The PDK used here is ASAP7 with modified .lib files: the timing, capacitance and power values were changed, while the .lef, .gds and wire RC files are unchanged. All results below are for the modified .lib, and differ from what the original PDK gives.

**config.mk**
```make
export PLATFORM = asap7
export DESIGN_NAME = ibex_bus_arbiter
export DESIGN_NICKNAME = d
export VERILOG_FILES = /design/src/rtl/ibex_bus_arbiter.sv
export SDC_FILE = /design/constraint.sdc
export NUM_CORES = 1
export LEC_CHECK = 0
export ABC_AREA = 1
export BC_NLDM_LIB_FILES = /design/modified/asap7sc7p5t_AO_RVT_FF_nldm_211120.lib /design/modified/asap7sc7p5t_INVBUF_RVT_FF_nldm_220122.lib /design/modified/asap7sc7p5t_OA_RVT_FF_nldm_211120.lib /design/modified/asap7sc7p5t_SIMPLE_RVT_FF_nldm_211120.lib /design/modified/asap7sc7p5t_SEQ_RVT_FF_nldm_220123.lib
export BUFFER_PORTS_ARGS = -buffer_cell BUFx4_ASAP7_75t_R
export CORE_ASPECT_RATIO = 0.75
export CORE_UTILIZATION = 26
export CORNER = BC
export DETAILED_ROUTE_END_ITERATION = 8
export PLACE_DENSITY = 0.7
export SYNTH_ARGS = -nofsm -noshare
export SYNTH_HDL_FRONTEND = slang
export SYNTH_SLANG_ARGS = --single-unit
```
**constraint.sdc**
```tcl
# times in ps, capacitances in fF
create_clock -name clk -period 320 [get_ports clk]
set_input_delay 48 -clock clk [delete_from_list [all_inputs] [get_ports clk]]
set_output_delay 48 -clock clk [all_outputs]
set_load 5 [all_outputs]
```
**src/rtl/ibex_bus_arbiter.sv**
```systemverilog
// 2:1 round-robin arbiter sharing one Ibex req/gnt/rvalid port between data (0) and instruction (1) requesters.
// Optional grant/stall counters are enabled with the IBEX_BUS_ARB_PERF_EN macro.
module ibex_bus_arbiter #(
  parameter int unsigned AddrWidth      = 32,
  parameter int unsigned DataWidth      = 32,
  parameter int unsigned MaxOutstanding = 2
) (
  input  logic                   clk,
  input  logic                   rst,
  input  logic                   m0_req,
  output logic                   m0_gnt,
  output logic                   m0_rvalid,
  input  logic [AddrWidth-1:0]   m0_addr,
  input  logic                   m0_we,
  input  logic [DataWidth/8-1:0] m0_be,
  input  logic [DataWidth-1:0]   m0_wdata,
  output logic [DataWidth-1:0]   m0_rdata,
  output logic                   m0_err,
  input  logic                   m1_req,
  output logic                   m1_gnt,
  output logic                   m1_rvalid,
  input  logic [AddrWidth-1:0]   m1_addr,
  input  logic                   m1_we,
  input  logic [DataWidth/8-1:0] m1_be,
  input  logic [DataWidth-1:0]   m1_wdata,
  output logic [DataWidth-1:0]   m1_rdata,
  output logic                   m1_err,
  output logic                   s_req,
  input  logic                   s_gnt,
  input  logic                   s_rvalid,
  output logic [AddrWidth-1:0]   s_addr,
  output logic                   s_we,
  output logic [DataWidth/8-1:0] s_be,
  output logic [DataWidth-1:0]   s_wdata,
  input  logic [DataWidth-1:0]   s_rdata,
  input  logic                   s_err,
  output logic                   unexp_rvalid
`ifdef IBEX_BUS_ARB_PERF_EN
  ,
  output logic [31:0]            perf_gnt0,
  output logic [31:0]            perf_gnt1,
  output logic [31:0]            perf_stall
`endif
);

  localparam int unsigned PtrW = (MaxOutstanding > 1) ? $clog2(MaxOutstanding) : 1;
  localparam int unsigned CntW = $clog2(MaxOutstanding + 1);
  localparam logic [CntW-1:0] MaxCnt  = CntW'(MaxOutstanding);
  localparam logic [PtrW-1:0] LastPtr = PtrW'(MaxOutstanding - 1);

  logic                      rr_ptr;
  logic                      lock;
  logic                      lock_id;
  logic                      sel;
  logic                      sel_req;
  logic                      grant;
  logic                      pop;
  logic                      head;
  logic [MaxOutstanding-1:0] owner_q;
  logic [PtrW-1:0]           wr_ptr;
  logic [PtrW-1:0]           rd_ptr;
  logic [CntW-1:0]           count;

  function automatic logic [PtrW-1:0] ptr_inc(input logic [PtrW-1:0] p);
    return (p == LastPtr) ? '0 : p + 1'b1;
  endfunction

  // A locked request keeps its owner; otherwise a lone requester wins and ties go to rr_ptr.
  always_comb begin
    sel = rr_ptr;
    if (lock) begin
      sel = lock_id;
    end else if (m0_req && !m1_req) begin
      sel = 1'b0;
    end else if (m1_req && !m0_req) begin
      sel = 1'b1;
    end
  end

  assign sel_req = sel ? m1_req : m0_req;
  assign s_req   = !rst && sel_req && (lock || (count < MaxCnt));
  assign s_addr  = sel ? m1_addr  : m0_addr;
  assign s_we    = sel ? m1_we    : m0_we;
  assign s_be    = sel ? m1_be    : m0_be;
  assign s_wdata = sel ? m1_wdata : m0_wdata;

  assign grant  = s_req && s_gnt;
  assign m0_gnt = grant && !sel;
  assign m1_gnt = grant && sel;

  assign head         = owner_q[rd_ptr];
  assign pop          = !rst && s_rvalid && (count != '0);
  assign m0_rvalid    = pop && !head;
  assign m1_rvalid    = pop && head;
  assign m0_rdata     = s_rdata;
  assign m1_rdata     = s_rdata;
  assign m0_err       = s_err;
  assign m1_err       = s_err;
  assign unexp_rvalid = !rst && s_rvalid && (count == '0);

  // Owner FIFO records who was granted so responses route back in grant order.
  always_ff @(posedge clk) begin
    if (rst) begin
      rr_ptr  <= 1'b0;
      lock    <= 1'b0;
      lock_id <= 1'b0;
      owner_q <= '0;
      wr_ptr  <= '0;
      rd_ptr  <= '0;
      count   <= '0;
    end else begin
      if (grant) begin
        owner_q[wr_ptr] <= sel;
        wr_ptr          <= ptr_inc(wr_ptr);
        rr_ptr          <= ~sel;
        lock            <= 1'b0;
      end else if (s_req) begin
        lock    <= 1'b1;
        lock_id <= sel;
      end
      if (pop) begin
        rd_ptr <= ptr_inc(rd_ptr);
      end
      if (grant && !pop) begin
        count <= count + 1'b1;
      end else if (pop && !grant) begin
        count <= count - 1'b1;
      end
    end
  end

`ifdef IBEX_BUS_ARB_PERF_EN
  always_ff @(posedge clk) begin
    if (rst) begin
      perf_gnt0  <= '0;
      perf_gnt1  <= '0;
      perf_stall <= '0;
    end else begin
      if (m0_gnt && (perf_gnt0 != 32'hFFFF_FFFF)) begin
        perf_gnt0 <= perf_gnt0 + 32'd1;
      end
      if (m1_gnt && (perf_gnt1 != 32'hFFFF_FFFF)) begin
        perf_gnt1 <= perf_gnt1 + 32'd1;
      end
      if ((m0_req || m1_req) && !grant && (perf_stall != 32'hFFFF_FFFF)) begin
        perf_stall <= perf_stall + 32'd1;
      end
    end
  end
`endif

endmodule
```
**asap7_excerpts/config.mk**
```make
# Excerpt of asap7/config.mk
# The design's config.mk overrides what is set with ?=.
export DONT_USE_CELLS          = *x1p*_ASAP7* *xp*_ASAP7*
export DONT_USE_CELLS          += SDF* ICG*
export MIN_ROUTING_LAYER       ?= M2
export MIN_CLK_ROUTING_LAYER   ?= M4
export MAX_ROUTING_LAYER       ?= M7
```
**asap7_excerpts/tech.lef**
```lef
# Excerpt of asap7/lef/asap7_tech_1x_201209.lef
LAYER M2
  TYPE ROUTING ;
  DIRECTION HORIZONTAL ;
  WIDTH 0.018 ;
  PITCH 0.045 0.036 ;
END M2
LAYER M3
  TYPE ROUTING ;
  DIRECTION VERTICAL ;
  PITCH 0.036 ;
  WIDTH 0.018 ;
END M3
LAYER M4
  TYPE ROUTING ;
  DIRECTION HORIZONTAL ;
  PITCH 0.048 ;
  WIDTH 0.024 ;
END M4
LAYER M5
  TYPE ROUTING ;
  DIRECTION VERTICAL ;
  PITCH 0.048 ;
  WIDTH 0.024 ;
END M5
LAYER M6
  TYPE ROUTING ;
  DIRECTION HORIZONTAL ;
  PITCH 0.064 ;
  WIDTH 0.032 ;
END M6
LAYER M7
  TYPE ROUTING ;
  DIRECTION VERTICAL ;
  PITCH 0.064 ;
  WIDTH 0.032 ;
  TYPE ROUTING ;
  DIRECTION VERTICAL ;
END M7
# Excerpt of asap7/lef/asap7sc7p5t_28_R_1x_220121a.lef
SITE asap7sc7p5t
  CLASS CORE ;
  SIZE 0.054 BY 0.270 ;
END asap7sc7p5t
```
**asap7_excerpts/setRC.tcl**
```tcl
# Excerpt of asap7/setRC.tcl
# kohm/um and fF/um, for estimates until the routed wires are extracted.
set_layer_rc -layer M2 -resistance 4.62311E-02 -capacitance 1.84542E-01
set_layer_rc -layer M3 -resistance 3.63251E-02 -capacitance 1.53955E-01
set_layer_rc -layer M4 -resistance 2.03083E-02 -capacitance 1.89434E-01
set_layer_rc -layer M5 -resistance 1.93005E-02 -capacitance 1.71593E-01
set_layer_rc -layer M6 -resistance 1.18619E-02 -capacitance 1.76146E-01
set_layer_rc -layer M7 -resistance 1.25311E-02 -capacitance 1.47030E-01
set_wire_rc -signal -resistance 3.23151E-02 -capacitance 1.73323E-01
set_wire_rc -clock -resistance 5.13971E-02 -capacitance 1.44549E-01
```
**asap7_excerpts/modified/cells.lib**
```liberty
/* Modified .lib (not the original ASAP7 values) */
/* Excerpt of the modified library that the flow read. Cells: for some kinds of gate, the type with
   the most instances after synthesis (run 1). It also covers part of the worst setup path after
   synthesis (run 1). Delay tables are given for some arcs of that path, cut to the rows and columns
   near its slews and loads. Of an arc's conditions, only those that set its delay on the path are
   kept. The other tables are samples, cut to their first index points. Units and nominal
   conditions, the same in each file, are given once. Other cells, attributes and tables are
   omitted. */
/* /design/modified/asap7sc7p5t_AO_RVT_FF_nldm_211120.lib (modified) */
library (asap7sc7p5t_AO_RVT_FF_nldm_211120) {
  delay_model : table_lookup;
  capacitive_load_unit (1,ff);
  leakage_power_unit : "1pW";
  time_unit : "1ps";
  voltage_unit : "1V";
  input_threshold_pct_fall : 50;
  input_threshold_pct_rise : 50;
  nom_voltage : 0.77;
  output_threshold_pct_fall : 50;
  output_threshold_pct_rise : 50;
  slew_lower_threshold_pct_fall : 10;
  slew_lower_threshold_pct_rise : 10;
  slew_upper_threshold_pct_fall : 90;
  slew_upper_threshold_pct_rise : 90;
  lu_table_template (delay_template_7x7_x1) {
    variable_1 : input_net_transition;
    variable_2 : total_output_net_capacitance;
  }
  power_lut_template (power_template_7x7_x1) {
    variable_1 : input_transition_time;
    variable_2 : total_output_net_capacitance;
  }
  cell (AO21x1_ASAP7_75t_R) {
    area : 0.08748;
    leakage_power () {
      value : 96.7778;
    }
    pin (Y) {
      direction : output;
      function : "(A1 * A2) + (B)";
      internal_power () {
        related_pin : "B";
        when : "(!A1 * !A2)";
        rise_power (power_template_7x7_x1) {
          index_1 ("5, 10");
          index_2 ("0.72, 1.44, 2.88");
          values ( \
            "0.10837, 0.113468, 0.117889", \
            "0.103166, 0.107361, 0.111938" \
          );
        }
      }
    }
    pin (A1) {
      direction : input;
      capacitance : 0.483606;
      rise_capacitance : 0.483606;
      fall_capacitance : 0.477046;
    }
    pin (A2) {
      direction : input;
      capacitance : 0.494655;
      rise_capacitance : 0.494655;
      fall_capacitance : 0.494521;
    }
    pin (B) {
      direction : input;
      capacitance : 0.494881;
      rise_capacitance : 0.488918;
      fall_capacitance : 0.494881;
    }
  }
  cell (AOI21x1_ASAP7_75t_R) {
    area : 0.11664;
    pin (Y) {
      direction : output;
      function : "(!A1 * !B) + (!A2 * !B)";
      timing () {
        related_pin : "A1";
        timing_sense : negative_unate;
        timing_type : combinational;
        cell_fall (delay_template_7x7_x1) {
          index_1 ("10, 20");
          index_2 ("2.88, 5.76");
          values ( \
            "10.958, 16.1874", \
            "13.6266, 18.9159" \
          );
        }
      }
      timing () {
        related_pin : "B";
        timing_sense : negative_unate;
        timing_type : combinational;
        when : "(A1 * !A2)";
        cell_rise (delay_template_7x7_x1) {
          index_1 ("20, 40");
          index_2 ("0.36, 0.72, 1.44, 2.88");
          values ( \
            "9.10521, 10.2999, 12.4692, 16.0936", \
            "11.6482, 13.1873, 16.0388, 20.7867" \
          );
        }
      }
    }
    pin (A1) {
      direction : input;
      capacitance : 0.967036;
      rise_capacitance : 0.954158;
      fall_capacitance : 0.967036;
    }
    pin (A2) {
      direction : input;
      capacitance : 0.850021;
      rise_capacitance : 0.849295;
      fall_capacitance : 0.850021;
    }
    pin (B) {
      direction : input;
      capacitance : 0.968464;
      rise_capacitance : 0.968464;
      fall_capacitance : 0.966521;
    }
  }
}
/* /design/modified/asap7sc7p5t_INVBUF_RVT_FF_nldm_220122.lib (modified) */
library (asap7sc7p5t_INVBUF_RVT_FF_nldm_211120) {
  lu_table_template (delay_template_7x7_x1) {
    variable_1 : input_net_transition;
    variable_2 : total_output_net_capacitance;
  }
  power_lut_template (power_template_7x7_x1) {
    variable_1 : input_transition_time;
    variable_2 : total_output_net_capacitance;
  }
  cell (BUFx2_ASAP7_75t_R) {
    area : 0.0729;
    leakage_power () {
      value : 81.7599;
    }
    pin (Y) {
      direction : output;
      function : "A";
      timing () {
        related_pin : "A";
        timing_sense : positive_unate;
        timing_type : combinational;
        cell_fall (delay_template_7x7_x1) {
          index_1 ("5, 10, 20");
          index_2 ("2.88, 5.76, 11.52");
          values ( \
            "21.5356, 26.801, 36.3809", \
            "23.7982, 29.0232, 38.6003", \
            "28.1236, 33.3523, 42.8711" \
          );
        }
      }
      internal_power () {
        related_pin : "A";
        rise_power (power_template_7x7_x1) {
          index_1 ("5, 10");
          index_2 ("1.44, 2.88, 5.76");
          values ( \
            "0.184752, 0.193183, 0.202132", \
            "0.179222, 0.186563, 0.195082" \
          );
        }
      }
    }
    pin (A) {
      direction : input;
      capacitance : 0.421241;
      rise_capacitance : 0.421241;
      fall_capacitance : 0.420995;
    }
  }
  cell (INVx1_ASAP7_75t_R) {
    area : 0.04374;
    leakage_power () {
      value : 29.3546;
    }
    pin (Y) {
      direction : output;
      function : "!A";
      timing () {
        related_pin : "A";
        timing_sense : negative_unate;
        timing_type : combinational;
        cell_fall (delay_template_7x7_x1) {
          index_1 ("10, 20, 40, 80");
          index_2 ("0.72, 1.44, 2.88, 5.76");
          values ( \
            "9.33848, 12.54, 17.9641, 28.3999", \
            "11.7574, 16.0531, 22.6871, 33.5737", \
            "14.7746, 20.5664, 29.537, 43.0548", \
            "18.3376, 26.1095, 37.9532, 56.2905" \
          );
        }
      }
    }
    pin (A) {
      direction : input;
      capacitance : 0.690553;
      rise_capacitance : 0.690515;
      fall_capacitance : 0.690553;
    }
  }
}
/* /design/modified/asap7sc7p5t_OA_RVT_FF_nldm_211120.lib (modified) */
library (asap7sc7p5t_OA_RVT_FF_nldm_211120) {
  lu_table_template (delay_template_7x7_x1) {
    variable_1 : input_net_transition;
    variable_2 : total_output_net_capacitance;
  }
  cell (OAI21x1_ASAP7_75t_R) {
    area : 0.11664;
    leakage_power () {
      value : 90.6589;
    }
    pin (Y) {
      direction : output;
      function : "(!A1 * !A2) + (!B)";
      timing () {
        related_pin : "A1";
        timing_sense : negative_unate;
        timing_type : combinational;
        cell_rise (delay_template_7x7_x1) {
          index_1 ("5, 10, 20");
          index_2 ("0.72, 1.44");
          values ( \
            "9.37764, 11.7342", \
            "11.2293, 13.5489", \
            "14.3195, 17.1886" \
          );
        }
      }
    }
    pin (A1) {
      direction : input;
      capacitance : 0.879839;
      rise_capacitance : 0.879839;
      fall_capacitance : 0.869693;
    }
    pin (A2) {
      direction : input;
      capacitance : 0.766033;
      rise_capacitance : 0.765103;
      fall_capacitance : 0.766033;
    }
    pin (B) {
      direction : input;
      capacitance : 0.979012;
      rise_capacitance : 0.978572;
      fall_capacitance : 0.979012;
    }
  }
}
/* /design/modified/asap7sc7p5t_SIMPLE_RVT_FF_nldm_211120.lib (modified) */
library (asap7sc7p5t_SIMPLE_RVT_FF_nldm_250407) {
  lu_table_template (delay_template_7x7) {
    variable_1 : input_net_transition;
    variable_2 : total_output_net_capacitance;
  }
  power_lut_template (power_template_7x7) {
    variable_1 : input_transition_time;
    variable_2 : total_output_net_capacitance;
  }
  cell (AND2x2_ASAP7_75t_R) {
    area : 0.08748;
    cell_leakage_power : 160.846;
    leakage_power () {
      value : 160.846;
    }
    pin (Y) {
      direction : output;
      function : "(A * B)";
      timing () {
        related_pin : "A";
        timing_sense : positive_unate;
        timing_type : combinational;
        cell_fall (delay_template_7x7) {
          index_1 ("20, 40");
          index_2 ("1.44, 2.88, 5.76");
          values ( \
            "25.3641, 28.2536, 33.1738", \
            "32.1044, 35.1214, 40.1487" \
          );
        }
      }
      internal_power () {
        related_pin : "B";
        rise_power (power_template_7x7) {
          index_1 ("5, 10, 20");
          index_2 ("1.44, 2.88");
          values ( \
            "0.825788, 0.853364", \
            "0.813301, 0.837405", \
            "0.797587, 0.812496" \
          );
        }
      }
    }
    pin (A) {
      direction : input;
      capacitance : 0.424145;
      rise_capacitance : 0.424145;
      fall_capacitance : 0.415677;
    }
    pin (B) {
      direction : input;
      capacitance : 0.432758;
      rise_capacitance : 0.432104;
      fall_capacitance : 0.432758;
    }
  }
  cell (NAND2x1_ASAP7_75t_R) {
    area : 0.08748;
    cell_leakage_power : 73.753;
    leakage_power () {
      value : 73.753;
    }
    pin (Y) {
      direction : output;
      function : "(!A) + (!B)";
      timing () {
        related_pin : "A";
        timing_sense : negative_unate;
        timing_type : combinational;
        cell_rise (delay_template_7x7) {
          index_1 ("5, 10");
          index_2 ("0.72, 1.44, 2.88");
          values ( \
            "11.2447, 14.1479, 19.7915", \
            "13.6213, 16.5419, 22.2239" \
          );
        }
      }
    }
    pin (A) {
      direction : input;
      capacitance : 0.841604;
      rise_capacitance : 0.841604;
      fall_capacitance : 0.815342;
    }
    pin (B) {
      direction : input;
      capacitance : 0.842829;
      rise_capacitance : 0.841573;
      fall_capacitance : 0.842829;
    }
  }
  cell (NOR2x1_ASAP7_75t_R) {
    area : 0.08748;
    cell_leakage_power : 76.149;
    leakage_power () {
      value : 76.149;
    }
    pin (Y) {
      direction : output;
      function : "(!A * !B)";
      timing () {
        related_pin : "A";
        timing_sense : negative_unate;
        timing_type : combinational;
        cell_rise (delay_template_7x7) {
          index_1 ("5, 10, 20");
          index_2 ("0.72, 1.44");
          values ( \
            "6.72714, 8.60009", \
            "7.93548, 9.86821", \
            "9.49221, 11.7966" \
          );
        }
      }
    }
    pin (A) {
      direction : input;
      capacitance : 1.03497;
      rise_capacitance : 1.00011;
      fall_capacitance : 1.03497;
    }
    pin (B) {
      direction : input;
      capacitance : 1.04898;
      rise_capacitance : 1.04898;
      fall_capacitance : 1.04712;
    }
  }
  cell (XOR2x2_ASAP7_75t_R) {
    area : 0.16038;
    cell_leakage_power : 242.889;
    leakage_power () {
      value : 242.889;
    }
    pin (Y) {
      direction : output;
      function : "(A * !B) + (!A * B)";
      timing () {
        related_pin : "A";
        timing_sense : non_unate;
        timing_type : combinational;
        cell_rise (delay_template_7x7) {
          index_1 ("5, 10, 20");
          index_2 ("1.44, 2.88, 5.76");
          values ( \
            "31.9204, 35.4929, 41.5742", \
            "33.948, 37.5262, 43.6064", \
            "37.4744, 41.0555, 47.1395" \
          );
        }
      }
    }
    pin (A) {
      direction : input;
      capacitance : 0.975909;
      rise_capacitance : 0.900345;
      fall_capacitance : 0.975909;
    }
    pin (B) {
      direction : input;
      capacitance : 1.06011;
      rise_capacitance : 1.06011;
      fall_capacitance : 1.0537;
    }
  }
}
/* /design/modified/asap7sc7p5t_SEQ_RVT_FF_nldm_220123.lib (modified) */
library (asap7sc7p5t_SEQ_RVT_FF_nldm_220123) {
  lu_table_template (delay_template_7x7) {
    variable_1 : input_net_transition;
    variable_2 : total_output_net_capacitance;
  }
  cell (DFFHQNx1_ASAP7_75t_R) {
    area : 0.2916;
    leakage_power () {
      value : 257.694;
    }
    pin (QN) {
      direction : output;
      function : "IQN";
      timing () {
        related_pin : "CLK";
        timing_sense : non_unate;
        timing_type : rising_edge;
        cell_rise (delay_template_7x7) {
          index_1 ("5, 10");
          index_2 ("2.88, 5.76");
          values ( \
            "54.8674, 66.6279", \
            "56.8531, 68.64" \
          );
        }
      }
    }
    pin (CLK) {
      direction : input;
      capacitance : 0.553331;
      rise_capacitance : 0.548496;
      fall_capacitance : 0.553331;
    }
    pin (D) {
      direction : input;
      capacitance : 0.658631;
      rise_capacitance : 0.658631;
      fall_capacitance : 0.656411;
    }
    ff (IQN,IQNN) {
      clocked_on : "CLK";
      next_state : "!D";
    }
  }
}
```
# results with the modified .lib
Yosys cells after proc, flatten, opt, wreduce, memory -nomap -nowiden
Cells that the tools add are included.
{ "word_totals": {"reg_bits": 9, "inputBits": 177, "output_inout_bits": 141, "word_cells": 62} }
{ "op_classes": {"addsub": 4, "order_cmp": 4, "muxes": 17, "n_bitwise": 2, "reduce_logical": 28} }
{ "ops": {"columns": ["cell", "count"], "rows": [
  ["$mux 32", 2],
  ["$logic_and 1x1->1", 15],
  ["$mux 1", 10],
  ["$logic_not 1->1", 7],
  ["$lt 1x2->1 const B", 2],
  ["$mux 2", 2],
  ["$mux 4", 1],
  ["$reduce_bool 2->1", 2],
  ["$add 1x1->1 const B", 2],
  ["$add 2x1->2 const B", 1],
  ["$bwmux 2", 1],
  ["$logic_not 2->1", 1],
  ["$lt 2x2->1 const B", 1],
  ["$not 1->1", 2],
  ["$reduce_and 2->1", 1],
  ["$reduce_or 2->1", 1],
  ["$sub 2x1->2 const B", 1],
  ["$demux 1 s1", 1],
  ["$ge 1x1->1 const B", 1],
  ["$logic_or 1x1->1", 1]
]} }

Longest topological paths before layout
Gate-level depths: netlist (run 1).
{ "depth": {"depth_word": 13, "ltp_mapped": 10, "mapped_depth_nobuf": 10} }

Worst setup path before layout (run 1)
OpenSTA, ideal clock, no wires.
{ "synth_path": {"kind": "register to output", "from": "reg lock", "to": "out s_addr[24]", "arrival_time_ps": 208.5, "required_time_ps": 272.0, "slack_ps": 63.5, "path_stages_with_launch": 8, "n_path_buf": 2, "path_cell_list": "DFFHQNx1 -> INVx1 -> AOI21x1 -> AOI21x1 -> BUFx3 -> BUFx2 -> AND2x2 -> AO21x1"} }
{ "synth_via": {"elab_chain_cells": 2} }
{ "synth_lines": {"columns": ["element", "line", "text"], "rows": [
  ["from (decl)", "52", "logic lock;"],
  ["from (signal assigned)", "105", "lock <= 1'b0;"],
  ["from (signal assigned)", "116", "lock <= 1'b0;"],
  ["from (signal assigned)", "118", "lock <= 1'b1;"],
  ["$mux 1", "71", "if (lock) begin"],
  ["$mux 32", "82", "assign s_addr = sel ? m1_addr : m0_addr;"],
  ["to (decl)", "31", "output logic [AddrWidth-1:0] s_addr,"]
]} }
No other way between the ends.

Worst setup path after layout (run 1)
{ "layout_path": {"from": "reg lock", "to": "out s_addr[6]"} }
Same word-level chain as after synthesis.

The excerpt's cells in the synthesized netlist (run 1)
{ "synth_cells_by_type": {"columns": ["cell", "count", "total_area_um2"], "rows": [
  ["BUFx2", 82, 5.978],
  ["AO21x1", 72, 6.299],
  ["AND2x2", 70, 6.124],
  ["NOR2x1", 12, 1.050],
  ["INVx1", 10, 0.437],
  ["DFFHQNx1", 9, 2.624],
  ["AOI21x1", 8, 0.933],
  ["OAI21x1", 6, 0.700],
  ["NAND2x1", 3, 0.262],
  ["XOR2x2", 1, 0.160],
  ["types not in the excerpt (11)", 22, 2.770],
  ["all cells", 295, 27.338]
]} }

Worst setup path after synthesis (run 1), arc by arc
OpenSTA, ideal clock, no wires.
{ "synth_launch": {"kind": "register to output", "launch_clock_arrival_ps": 0.0} }
{ "synth_arcs": {"columns": ["cell", "pins", "edge_in_out", "in_slew_ps", "fanout", "load_cap_fF", "cell_delay_ps", "out_arrival_ps"], "rows": [
  ["DFFHQNx1", "CLK -> QN", "rise -> rise", 0.0, 4, 3.43, 55.1, 55.1],
  ["INVx1", "A -> Y", "rise -> fall", 37.3, 2, 1.73, 21.7, 76.8],
  ["AOI21x1", "B -> Y", "fall -> rise", 26.8, 1, 0.95, 12.1, 88.9],
  ["AOI21x1", "A1 -> Y", "rise -> fall", 14.3, 3, 3.25, 12.8, 101.7],
  ["BUFx3", "A -> Y", "fall -> fall", 18.2, 10, 6.22, 29.0, 130.7],
  ["BUFx2", "A -> Y", "fall -> fall", 18.9, 10, 4.51, 30.6, 161.3],
  ["AND2x2", "A -> Y", "fall -> fall", 20.0, 1, 0.49, 23.5, 184.7],
  ["AO21x1", "B -> Y", "fall -> fall", 6.7, 1, 5.00, 23.8, 208.5]
]} }
{ "synth_capture": {"arrival_time_ps": 208.5, "required_time_ps": 272.0, "slack_ps": 63.5} }

# results with the modified .lib
==> results of run 1 <==
[cell usage after synthesis (all sizes together)]
cell    instances
BUF            84
AO21           72
AND2           70
NOR2           15
INV            13
DFFHQN          9
AOI21           8
OAI21           6
NAND2           5
AOI211          4
OA21            3
AND3            2
NOR3            2
AND4            1
XOR2            1
[worst paths after layout]
path         startpoint         end  slack [ps]
min                 rst  owner_q[0]          20
max                lock   s_addr[6]          -5
min reg2reg  owner_q[0]  owner_q[0]          49
max reg2reg        lock  owner_q[1]          65
[placed cells by master (no fill, tap or decap)]
cell type / netlist / routed
INVx3: 2 / 2
BUFx3: 1 / 6
NOR3x1: 2 / 2
AND2x2: 70 / 70
BUFx4: 0 / 219
INVx2: 1 / 1
BUFx6f: 1 / 4
DFFHQNx1: 9 / 9
NAND2x1: 3 / 3
NOR2x1: 12 / 12
XOR2x2: 1 / 1
AOI211x1: 4 / 4
AND4x1: 1 / 1
OAI21x1: 6 / 6
AO21x1: 72 / 72
AND3x1: 2 / 2
OA21x2: 3 / 3
BUFx5: 0 / 1
INVx1: 10 / 10
BUFx12f: 0 / 1
BUFx4f: 0 / 1
AOI21x1: 8 / 8
NOR2x2: 3 / 3
NAND2x2: 2 / 2
[worst register-to-register path, delay by kind of cell (launching register included)]
kind / cells / stage delay [ps]
AO/OA/AOI/OAI: 2 / 25
flip-flops: 1 / 54
AND/OR/NAND/NOR: 6 / 74
buffers and inverters: 4 / 91
[per-stage QoR]
stage / hold slack (ps) / setup WS [ps]
4_1_cts: 19.9 / 0.428
3_5_place_dp: 48.6 / 22.8
5_1_grt: 19.7 / -10.8
6_report: 20.0 / -5.19
2_1_floorplan: 46.9 / 63.5
3_3_place_gp: 48.5 / 25.8
[per-layer routing]
metal	track usage (%)	vias to the layer above
M1	-	1186
M4	5.08	169
M2	16.9	1325
M6	2.53	0
M3	12.6	275
M7	0	-
M5	4.31	41
[cell type report]
| type | instances | area, sq um | share of cell area, % |
|---|---|---|---|
| multi-input cells | 189 | 17.9 | 38.0 |
| repair buffers | 228 | 23.5 | 50.1 |
| clock buffers | 4 | 0.423 | 0.901 |
| well taps | 64 | 1.87 | 3.98 |
| inverters | 13 | 0.642 | 1.37 |
| flip-flops and latches | 9 | 2.62 | 5.59 |
[state kept, by name, indices dropped and copies added (netlist names)]
signal and flops:
lock 1, owner_q 2, rr_ptr 1, count 2, lock_id 1, rd_ptr 1, wr_ptr 1
[power by group through the flow]
stage                     sequential [uW]  clock (uW)  combinational [uW]
after global placement               49.9           0                 343
final                                48.4        40.6                 350
after global routing                 48.6        43.0                 362
after detailed placement             50.0           0                 345
after floorplan                      47.8           0                 261
after CTS                            48.3        41.2                 351
[logic make-up after synthesis]
logic type | count (synthesis) | synth area share (%)
compound gates | 93 | 32.7
xor+xnor | 1 | 0.587
buf+inv | 97 | 25.1
flops | 9 | 9.60
simple gates | 95 | 32.1
[what timing repair did]
| item | 4_1_cts | 5_1_grt |
|---|---|---|
| endpoints found under the hold margin | 0 | 0 |
| hold buffers | 0 | 0 |
| setup buffers | 6 | 0 |
| gates cloned | 0 | 0 |
| pin swaps | 1 | 2 |
| setup endpoints to repair | 71 | 71 |
| resized for setup | 8 | 5 |
==> results.md, run 1 <==
- Final setup viols: 33
- Final WL: ~1000 um
- Worst Reg-to-Reg Cells: 12
- GRT overflow: 0
- Avg WL per Cell: between 2 and 2.5 um
- DP Area: roughly 46 sq um
- Hold path depth: 2
- Slowest Stage Delay on Critical Path: roughly 54 ps
- H-tree depth: 1
- CP max-delay cell: DFFHQNx1
- Mean post-synth cell area: 0.0927 sq um
- Pin count of the biggest net entering global routing: slightly above 40
- Final hold violation count: 0
- Vias in the first global route: approximately 2,900
- Placer Congestion: between 0.6 and 0.7
- Antenna diode count: 0
- Final Instance Area: ~47 sq um
- Overall Global Routing Usage: approximately 8.1%
- Setup Crit Path Kind: reg2out
- YS warnings: 1
- Initial Util: between 20% and 30%
- CTS tree: built
- CTS Buf Count: 3
- Part of the power in registers: ~11%
- Synthesized netlist cell count: between 200 and 300
- CTS Sinks: 9
- Rows: 32
- Core ar.: around 100 sq um
- TNS Setup: -35.0 ps
- Top sig layer: M6
- Net Switching: roughly 180 uW
- Max Buffers Root-to-Sink: 2
- 1st-pass router iterations: 4
- Pleak: 0.0401 uW
- Critical-path cell list: BUFx3, NOR2x1, AOI21x1, BUFx6f, AND2x2, AO21x1, BUFx4
- PD cells: 9350 nW/um^2
- Top cell type's share of synthesized area: 23.0%
- Relative slew slack: between 80% and 90%
- Largest area contributor in the netlist: AO21x1
- Min cycle time layout: between 300 and 400 ps
- Part of the cycle the worst path needs: 102%
- Crit-path leading delay family: buffers and inverters
- Most area-consuming cells after synthesis: AO21x1 23%, AND2x2 22%, BUFx2 22%, DFFHQNx1 9.6%, NOR2x1 3.8%
- Global-route wire length before repair: between 1500 and 2000 um
- Critical Path RT: approximately 270 ps
- Fmax: between 3000 and 4000 MHz
- CP endpoint kind: output pin
- Netlist Area Pre-Place: 27.3 sq um
- Least-Margin Pin Slew: approximately 53 ps
- Sequential area share after synthesis: 9.60%
- IO Pins: 318
- Routed length on M2: around 370 um
- Via count: ~3,000
- Hold/Removal Path Class: in2reg
- Worst Skew: roughly 1.5 ps
- Max-cap violations: 0
- Peak VDD IR: 1.65 mV
- # fillers: approximately 500
- Post-route DRC: 0
- Clock transition at path regs: between 10 and 15 ps
- Crit path DAT: about 280 ps
- Dpl hpwl: roughly 900 um
- Critical path depth: 7
- Share of cells above drive strength 1: between 70% and 80%
- Fin cells: slightly above 500
- Int Pwr: between 200 and 300 uW
- M4 WL post-DR: about 170 um
- Final setup margin: -5.19 ps
- Synth cell types: 21
- Clock power share: a little under a tenth
- Syn Nets: roughly 470
- RSZ-0062 raised after global routing: yes
- Power Total: 439 uW
- Via density: roughly 5.9
- Die area: between 150 and 200 sq um
- Clock root buffer master: BUFx4
- Post-Place Cells: about 500
- Biggest fanout along the worst timing path: 40
- Chip width: around 14 um
- Buf/Inv on CP: 3
- Final cell utilization of the core: 46.2%
- Failing checks: negative setup slack
- Area grow syn2layout: 71.7%
- Flops & latches, synth: 9
- Die height: ~11 um
- PortBufs: roughly 220
- Sw Share: between 40% and 50%
- WL M3: between 300 and 400 um
- Initial DRC Count: 50
- Result of the run: complete, but fails checks
- Comb pwr share: about 80%
- Worst setup SP type: flop
- Worst skew pair latency: roughly 49 ps
- Nets@finish: just over 600
- Fin. max-slew vios: 0
- Post-route ant nets: 0
Power figures use the tool's default switching activity.
==> run 2, diff against run 1 <==
--- a/config.mk
+++ b/config.mk
@@ -9,10 +9,12 @@
 export BC_NLDM_LIB_FILES = /design/modified/asap7sc7p5t_AO_RVT_FF_nldm_211120.lib /design/modified/asap7sc7p5t_INVBUF_RVT_FF_nldm_220122.lib /design/modified/asap7sc7p5t_OA_RVT_FF_nldm_211120.lib /design/modified/asap7sc7p5t_SIMPLE_RVT_FF_nldm_211120.lib /design/modified/asap7sc7p5t_SEQ_RVT_FF_nldm_220123.lib
 export BUFFER_PORTS_ARGS = -buffer_cell BUFx4_ASAP7_75t_R
 export CORE_ASPECT_RATIO = 0.75
+export CORE_MARGIN = 1
 export CORE_UTILIZATION = 26
 export CORNER = BC
 export DETAILED_ROUTE_END_ITERATION = 8
 export PLACE_DENSITY = 0.7
+export SKIP_CTS_REPAIR_TIMING = 1
 export SYNTH_ARGS = -nofsm -noshare
 export SYNTH_HDL_FRONTEND = slang
 export SYNTH_SLANG_ARGS = --single-unit
# results with the modified .lib
==> run 2 against run 1 <==
  * The flow still finishes with violations (negative setup slack)
  * Final area increased by 1.8%
  * Hold slack lost 0.24 ps
  * Largest cell class unchanged
  * Clock skew increased by 0.070 ps
  * Sequential power about the same
  * Register-to-register slack better by 7 ps
==> results.md, run 2 (synthesis gave the netlist of run 1 again) <==
- Worst skew pair latency: 49 ps (about the same)
- Max-cap violations: 0 (unchanged)
- Chip width: 13.8 um (unchanged)
- Final hold violation count: 0 (unchanged)
- Core ar.: 102 sq um (unchanged)
- Pleak: 0.0409 uW (+2.1%)
- CTS tree: built
- Via density: 5.86 (-0.82%)
- Via count: 2,989 (-0.23%)
- Nets@finish: 624 (+0.48%)
- Die height: 10.9 um (unchanged)
- Clock transition at path regs: 15 ps (about the same)
- Net Switching: 180 uW (+1.5%)
- Crit path DAT: 280 ps (+3 ps)
- Post-route ant nets: 0 (unchanged)
- Worst setup SP type: flop
- Part of the cycle the worst path needs: 103% (+0.99 points)
- Power Total: 446 uW (+1.5%)
- Commonest non-fill, non-tap cell in the layout: BUFx4
- GRT overflow: 0 (unchanged)
- Setup Crit Path Kind: reg2out
- Fin. max-slew vios: 0 (unchanged)
- Worst Skew: 1.53 ps (+0.0701 ps)
- WL M3: 372 um (+3.9%)
- Hold Crit Start: rst
- Critical Path RT: 272 ps (about the same)
- Final setup viols: 22 (-33%)
- PortBufs: 218 (unchanged)
- Die area: 151 sq um (unchanged)
- Hold slack: 19.8 ps (-0.236 ps)
- Post-route DRC: 0 (unchanged)
- Fmax: 3050 MHz (-0.96%)
- Pin count of the biggest net entering global routing: 41 (unchanged)
- Part of the power in registers: 10.9% (about the same)
- Hold endpoint: owner_q[0]
- Reg2reg end: owner_q[1]
- Comb pwr share: 80.0% (+0.3 points)
- Final setup margin: -8.36 ps (-3.16 ps)
- Reg-to-Reg Start: lock
- Antenna diode count: 0 (unchanged)
- H-tree depth: 1 (unchanged)
- Min cycle time layout: 328 ps (+3.16 ps)
- Initial Util: 26.9% (unchanged)
- RSZ-0062 raised after global routing: yes
- Fin cells: 510 (+0.59%)
- Clock power share: 9.1% (about the same)
- Hold path depth: 2 (unchanged)
- Clock root buffer master: BUFx4
- Rows: 32 (unchanged)
- Placer Congestion: 0.604 (unchanged)
- TNS Setup: -127 ps (-91.9 ps)
- Final WL: 1040 um (+0.77%)
- IO Pins: 318 (unchanged)
- Biggest fanout along the worst timing path: 36 (-10%)
- 1st-pass router iterations: 4 (unchanged)
- Vias in the first global route: 2,878 (-1.2%)
- Global-route wire length before repair: 1560 um (-0.45%)
- Max Buffers Root-to-Sink: 2 (unchanged)
- Top sig layer: M6
- Relative slew slack: 81.7% (-1.7 points)
- Int Pwr: 266 uW (+1.6%)
- CP endpoint kind: output pin
- PD cells: 9330 nW/um^2 (-0.23%)
- Initial DRC Count: 79 (+58%)
- M4 WL post-DR: 167 um (+0.60%)
- Dpl hpwl: 901 um (unchanged)
- Hold/Removal Path Class: in2reg
- Failing checks: negative setup slack
- Routed length on M2: 362 um (-1.9%)
- Reg2reg setup slack: 72 ps (+7 ps)
- Share of cells above drive strength 1: 71.1% (+0.20 points)
- Post-Place Cells: 497 (unchanged)
- Least-Margin Pin Slew: 58.5 ps (+5.38 ps)
- Result of the run: complete, but fails checks
- Biggest registers after layout: count: 2 flops, owner_q: 2 flops
- CTS Buf Count: 3 (unchanged)
- Peak VDD IR: 1.54 mV (-7.0%)
- CTS Sinks: 9 (unchanged)
- Area grow syn2layout: 74.8%
- Worst Reg-to-Reg Cells: 11 (-1)
- Most frequent cells in the layout: 198 x BUFx4, 72 x AO21x1, 70 x AND2x2, 21 x BUFx4f, 12 x NOR2x1
- Sw Share: 40.3% (about the same)
- Final cell utilization of the core: 47.0% (+0.82 points)
- Avg WL per Cell: 2.05 um (+0.18%)
- Overall Global Routing Usage: 8.06% (-0.032 points)
[run 2: area by class of cell]
cell class / instances / area (sq um)
Multi-Input combinational cell: 189 / 17.9
Tap cell: 64 / 1.87
Sequential cell: 9 / 2.62
Clock buffer: 4 / 0.423
Timing Repair Buffer: 231 / 24.4
Fill cell: 508 / 53.9
Inverter: 13 / 0.642
[run 2: worst max-delay path by stage]
stage / from / slack, ps / end
detailed placement: m1_req / 23 / s_addr[6]
global route: lock / -8 / s_addr[6]
floorplan: lock / 63 / s_addr[24]
CTS: lock / -28 / s_addr[6]
finish: lock / -8 / s_addr[26]
global placement: m1_req / 26 / s_addr[6]
[run 2: power by group through the flow]
stage | Sequential [uW] | Combinational (uW) | Clock, uW
6_report | 48.4 | 356 | 40.8
5_1_grt | 48.6 | 369 | 43.2
4_1_cts | 48.7 | 346 | 41.2
3_5_place_dp | 50.0 | 345 | 0
3_3_place_gp | 49.9 | 343 | 0
2_1_floorplan | 47.8 | 261 | 0
[run 2: worst max-delay path, cell delays in order (launching register included)]
cell and delay (ps):
DFFHQNx1 55, BUFx3 24, NOR2x1 10, AOI21x1 22
INVx3 23, BUFx12f 27, AO21x1 21, BUFx4 30
[run 2: per-stage QoR]
stage / instance area [sq um] / setup slack [ps]
floorplan: 27.3 / 63.5
global placement: 45.6 / 25.8
detailed placement: 45.6 / 22.8
CTS: 46.0 / -27.8
global route: 47.8 / -8.24
finish: 47.8 / -8.36
[run 2: per-layer routing]
layer  up-vias  GRT usage (%)
M4         166           5.16
M3         269           12.3
M2        1319           17.0
M1        1192              -
M5          43           4.31
M7           -              0
M6           0           2.53
==> run 3, diff against run 2 <==
--- a/config.mk
+++ b/config.mk
@@ -5,15 +5,13 @@
 export SDC_FILE = /design/constraint.sdc
 export NUM_CORES = 1
 export LEC_CHECK = 0
-export ABC_AREA = 1
 export BC_NLDM_LIB_FILES = /design/modified/asap7sc7p5t_AO_RVT_FF_nldm_211120.lib /design/modified/asap7sc7p5t_INVBUF_RVT_FF_nldm_220122.lib /design/modified/asap7sc7p5t_OA_RVT_FF_nldm_211120.lib /design/modified/asap7sc7p5t_SIMPLE_RVT_FF_nldm_211120.lib /design/modified/asap7sc7p5t_SEQ_RVT_FF_nldm_220123.lib
 export BUFFER_PORTS_ARGS = -buffer_cell BUFx4_ASAP7_75t_R
 export CORE_ASPECT_RATIO = 0.75
-export CORE_MARGIN = 1
-export CORE_UTILIZATION = 26
+export CORE_UTILIZATION = 32
 export CORNER = BC
 export DETAILED_ROUTE_END_ITERATION = 8
-export PLACE_DENSITY = 0.7
+export PLACE_DENSITY = 0.84
 export SKIP_CTS_REPAIR_TIMING = 1
 export SYNTH_ARGS = -nofsm -noshare
 export SYNTH_HDL_FRONTEND = slang
# results with the modified .lib
==> run 3 against run 2 <==
  * Sequential cell count unchanged
  * Fmax up 5.0%
  * Critical path type unchanged
  * Largest cell class unchanged
  * First-iteration DRC count fell by 58%
  * Total power down 4.3%
  * The run now ends clean
  * Largest power group unchanged
  * Die area is 18% lower
==> results.md, run 3 <==
- Overall Global Routing Usage: 11.3% (+3.2 points)
- Share of cells above drive strength 1: 75.3% (+4.2 points)
- IO Pins: 318 (unchanged)
- H-tree depth: 1 (unchanged)
- CTS Buf Count: 3 (unchanged)
- Final WL: 1210 um (+16%)
- Hold Crit Start: rst
- Most area-consuming cells after synthesis: AND2x2 26%, AO21x1 25%, BUFx2 23%, DFFHQNx1 10%, OA21x2 2.3%
- Area grow syn2layout: 69.6%
- Via count: 3,146 (+5.3%)
- Hold endpoint: rr_ptr
- Synthesized netlist cell count: 288 (-2.4%)
- CP max-delay cell: DFFHQNx1
- Relative slew slack: 72.8% (-8.9 points)
- Post-route DRC: 0 (unchanged)
- Initial DRC Count: 33 (-58%)
- Hold path depth: 2 (unchanged)
- Clock root buffer master: BUFx2
- CP most frequent cell: AND2x2
- Placer Congestion: 0.550 (-8.9%)
- Slowest Stage Delay on Critical Path: 52 ps (-3 ps)
- Max-cap violations: 0 (unchanged)
- Rows: 28 (-13%)
- Chip width: 12.5 um (-9.8%)
- Vias in the first global route: 3,072 (+6.7%)
- Worst skew pair latency: 40 ps (-9 ps)
- Dpl hpwl: 1060 um (+17%)
- Power Total: 426 uW (-4.3%)
- Commonest non-fill, non-tap cell in the layout: BUFx4
- Largest area contributor in the netlist: AND2x2
- Global-route wire length before repair: 1700 um (+9.1%)
- Core ar.: 78.8 sq um (-23%)
- Setup Crit Path Kind: reg2out
- Worst setup SP type: flop
- Biggest registers after layout: count: 2 flops, owner_q: 2 flops
- Die area: 123 sq um (-18%)
- # fillers: 454 (-11%)
- Clock transition at path regs: 20 ps (+5 ps)
- Biggest fanout along the worst timing path: 33 (-8.3%)
- Post-route ant nets: 0 (unchanged)
- Fmax: 3200 MHz (+5.0%)
- CP endpoint kind: output pin
- Ys async rst share: 0% (unchanged)
- 1st-pass router iterations: 2 (-2)
- Result of the run: completed
- Final setup viols: 0 (-100%)
- Via density: 6.49 (+11%)
- Reg2reg setup slack: 108 ps (+36 ps)
- Crit-path leading delay family: buffers and inverters
- Part of the cycle the worst path needs: 97.7% (-4.9 points)
- Syn Nets: 465 (-1.5%)
- TNS Setup: 0 ps (+127 ps)
- Least-Margin Pin Slew: 87.1 ps (+28.6 ps)
- Netlist Area Pre-Place: 26.4 sq um (-3.6%)
- PD cells: 9540 nW/um^2 (+2.2%)
- Synth cell types: 21 (unchanged)
- Avg WL per Cell: 2.49 um (+22%)
- Peak VDD IR: 2.72 mV (+77%)
- Nets@finish: 607 (-2.7%)
- Sequential area share after synthesis: 9.96% (+0.36 points)
- Hold/Removal Path Class: in2reg
- Min cycle time layout: 313 ps (-15.6 ps)
- Critical-path cell list: INVx1, AND2x2, AOI21x1, BUFx4f, AND2x2, AO21x1, BUFx4
- Worst Reg-to-Reg Cells: 5 (-6)
- Mean post-synth cell area: 0.0915 sq um (-1.2%)
- Initial Util: 33.5% (+6.6 points)
- Top cell type's share of synthesized area: 25.9% (+2.8 points)
- Pleak: 0.0385 uW (-5.9%)
- Most used DFF post-synth: DFFHQNx1
- Reg2reg end: count[0]
- CTS Sinks: 9 (unchanged)
- Most frequent cells in the layout: 218 x BUFx4, 78 x AND2x2, 74 x AO21x1, 10 x INVx1, 9 x DFFHQNx1
- Worst Skew: 2.86 ps (+1.34 ps)
- Max Buffers Root-to-Sink: 2 (unchanged)
- Count leader, synth: BUFx2
- Crit path DAT: 265 ps (-16 ps)
- Critical Path RT: 272 ps (about the same)
- GRT overflow: 0 (unchanged)
- Fin. max-slew vios: 0 (unchanged)
- YS warnings: 1 (unchanged)
- Reg-to-Reg Start: count[1]
- PortBufs: 218 (unchanged)
- Final cell utilization of the core: 56.7% (+9.8 points)
- Buf/Inv on CP: 3 (-1)
- Pin count of the biggest net entering global routing: 41 (unchanged)
- Die height: 9.86 um (-9.4%)
- Final hold violation count: 0 (unchanged)
- Flops & latches, synth: 9 (unchanged)
- Antenna diode count: 0 (unchanged)
- Top cells by count, synth: 83 x BUFx2, 78 x AND2x2, 74 x AO21x1
- CTS tree: built
[run 3: changes by cell type in the layout (fill, tap and decap cells not counted), sizes merged, moves of 5 or more]
cell   previous run  this run
OAI21             6         0
OA211             0         5
NOR2             15         1
AOI21             8         3
BUF             235       227
AND2             70        79
[run 3: metrics by stage]
step           instance area, sq um  setup WS, ps  hold slack (ps)  instances
2_1_floorplan                  26.4          76.1             40.3        288
3_3_place_gp                   44.2          28.4             45.4        480
3_5_place_dp                   44.2          28.0             45.4        480
4_1_cts                        44.6         -10.2             20.2        484
5_1_grt                        44.7        -0.447             18.9        485
6_report                       44.7          7.28             19.8        485
[run 3: report_power, final]
group | switching (uW) | internal (uW)
Combinational | 159 | 190
Sequential | 1.95 | 42.3
Clock | 15.5 | 17.7
[run 3: worst max path at each step]
stage / startpoint / to / slack [ps] / cells after the start
global placement: m1_req / s_addr[6] / 28 / 8
floorplan: lock / m0_gnt / 76 / 6
global route: lock / s_wdata[7] / -0.4 / 7
CTS: lock / s_addr[6] / -10 / 7
detailed placement: m1_req / s_addr[6] / 28 / 8
finish: lock / s_addr[6] / 7 / 7
[run 3: worst reg2reg max path: stages (launching register included)]
cell and delay, ps:
DFFHQNx1 60, INVx1 25, OA211x2 37, XNOR2x2 37, XNOR2x2 28, AND2x2 19
[run 3: logic make-up (layout without fill, tap and decap cells)]
kind of cell    after synthesis  after routing  share of synthesized area [%]
compound gates               90             90                           32.0
xor+xnor                      3              3                           1.83
fa+ha+maj                     1              1                          0.498
buf+inv                      97            238                           26.3
flops                         9              9                           9.96
simple gates                 88             88                           29.5
[run 3: layout make-up]
class / count / area [sq um] / area share [%]
Tap cell: 56 / 1.63 / 3.65
Timing Repair Buffer: 223 / 22.8 / 51.0
Clock buffer: 4 / 0.335 / 0.750
Inverter: 11 / 0.496 / 1.11
Multi-Input combinational cell: 182 / 16.8 / 37.6
Sequential cell: 9 / 2.62 / 5.87
[run 3: layer usage]
layer  track usage, %  wire (um)
M3               19.3        465
M4               5.64        188
M5               8.47        179
M2               20.3        331
M7                  0          0
M6               4.00         41
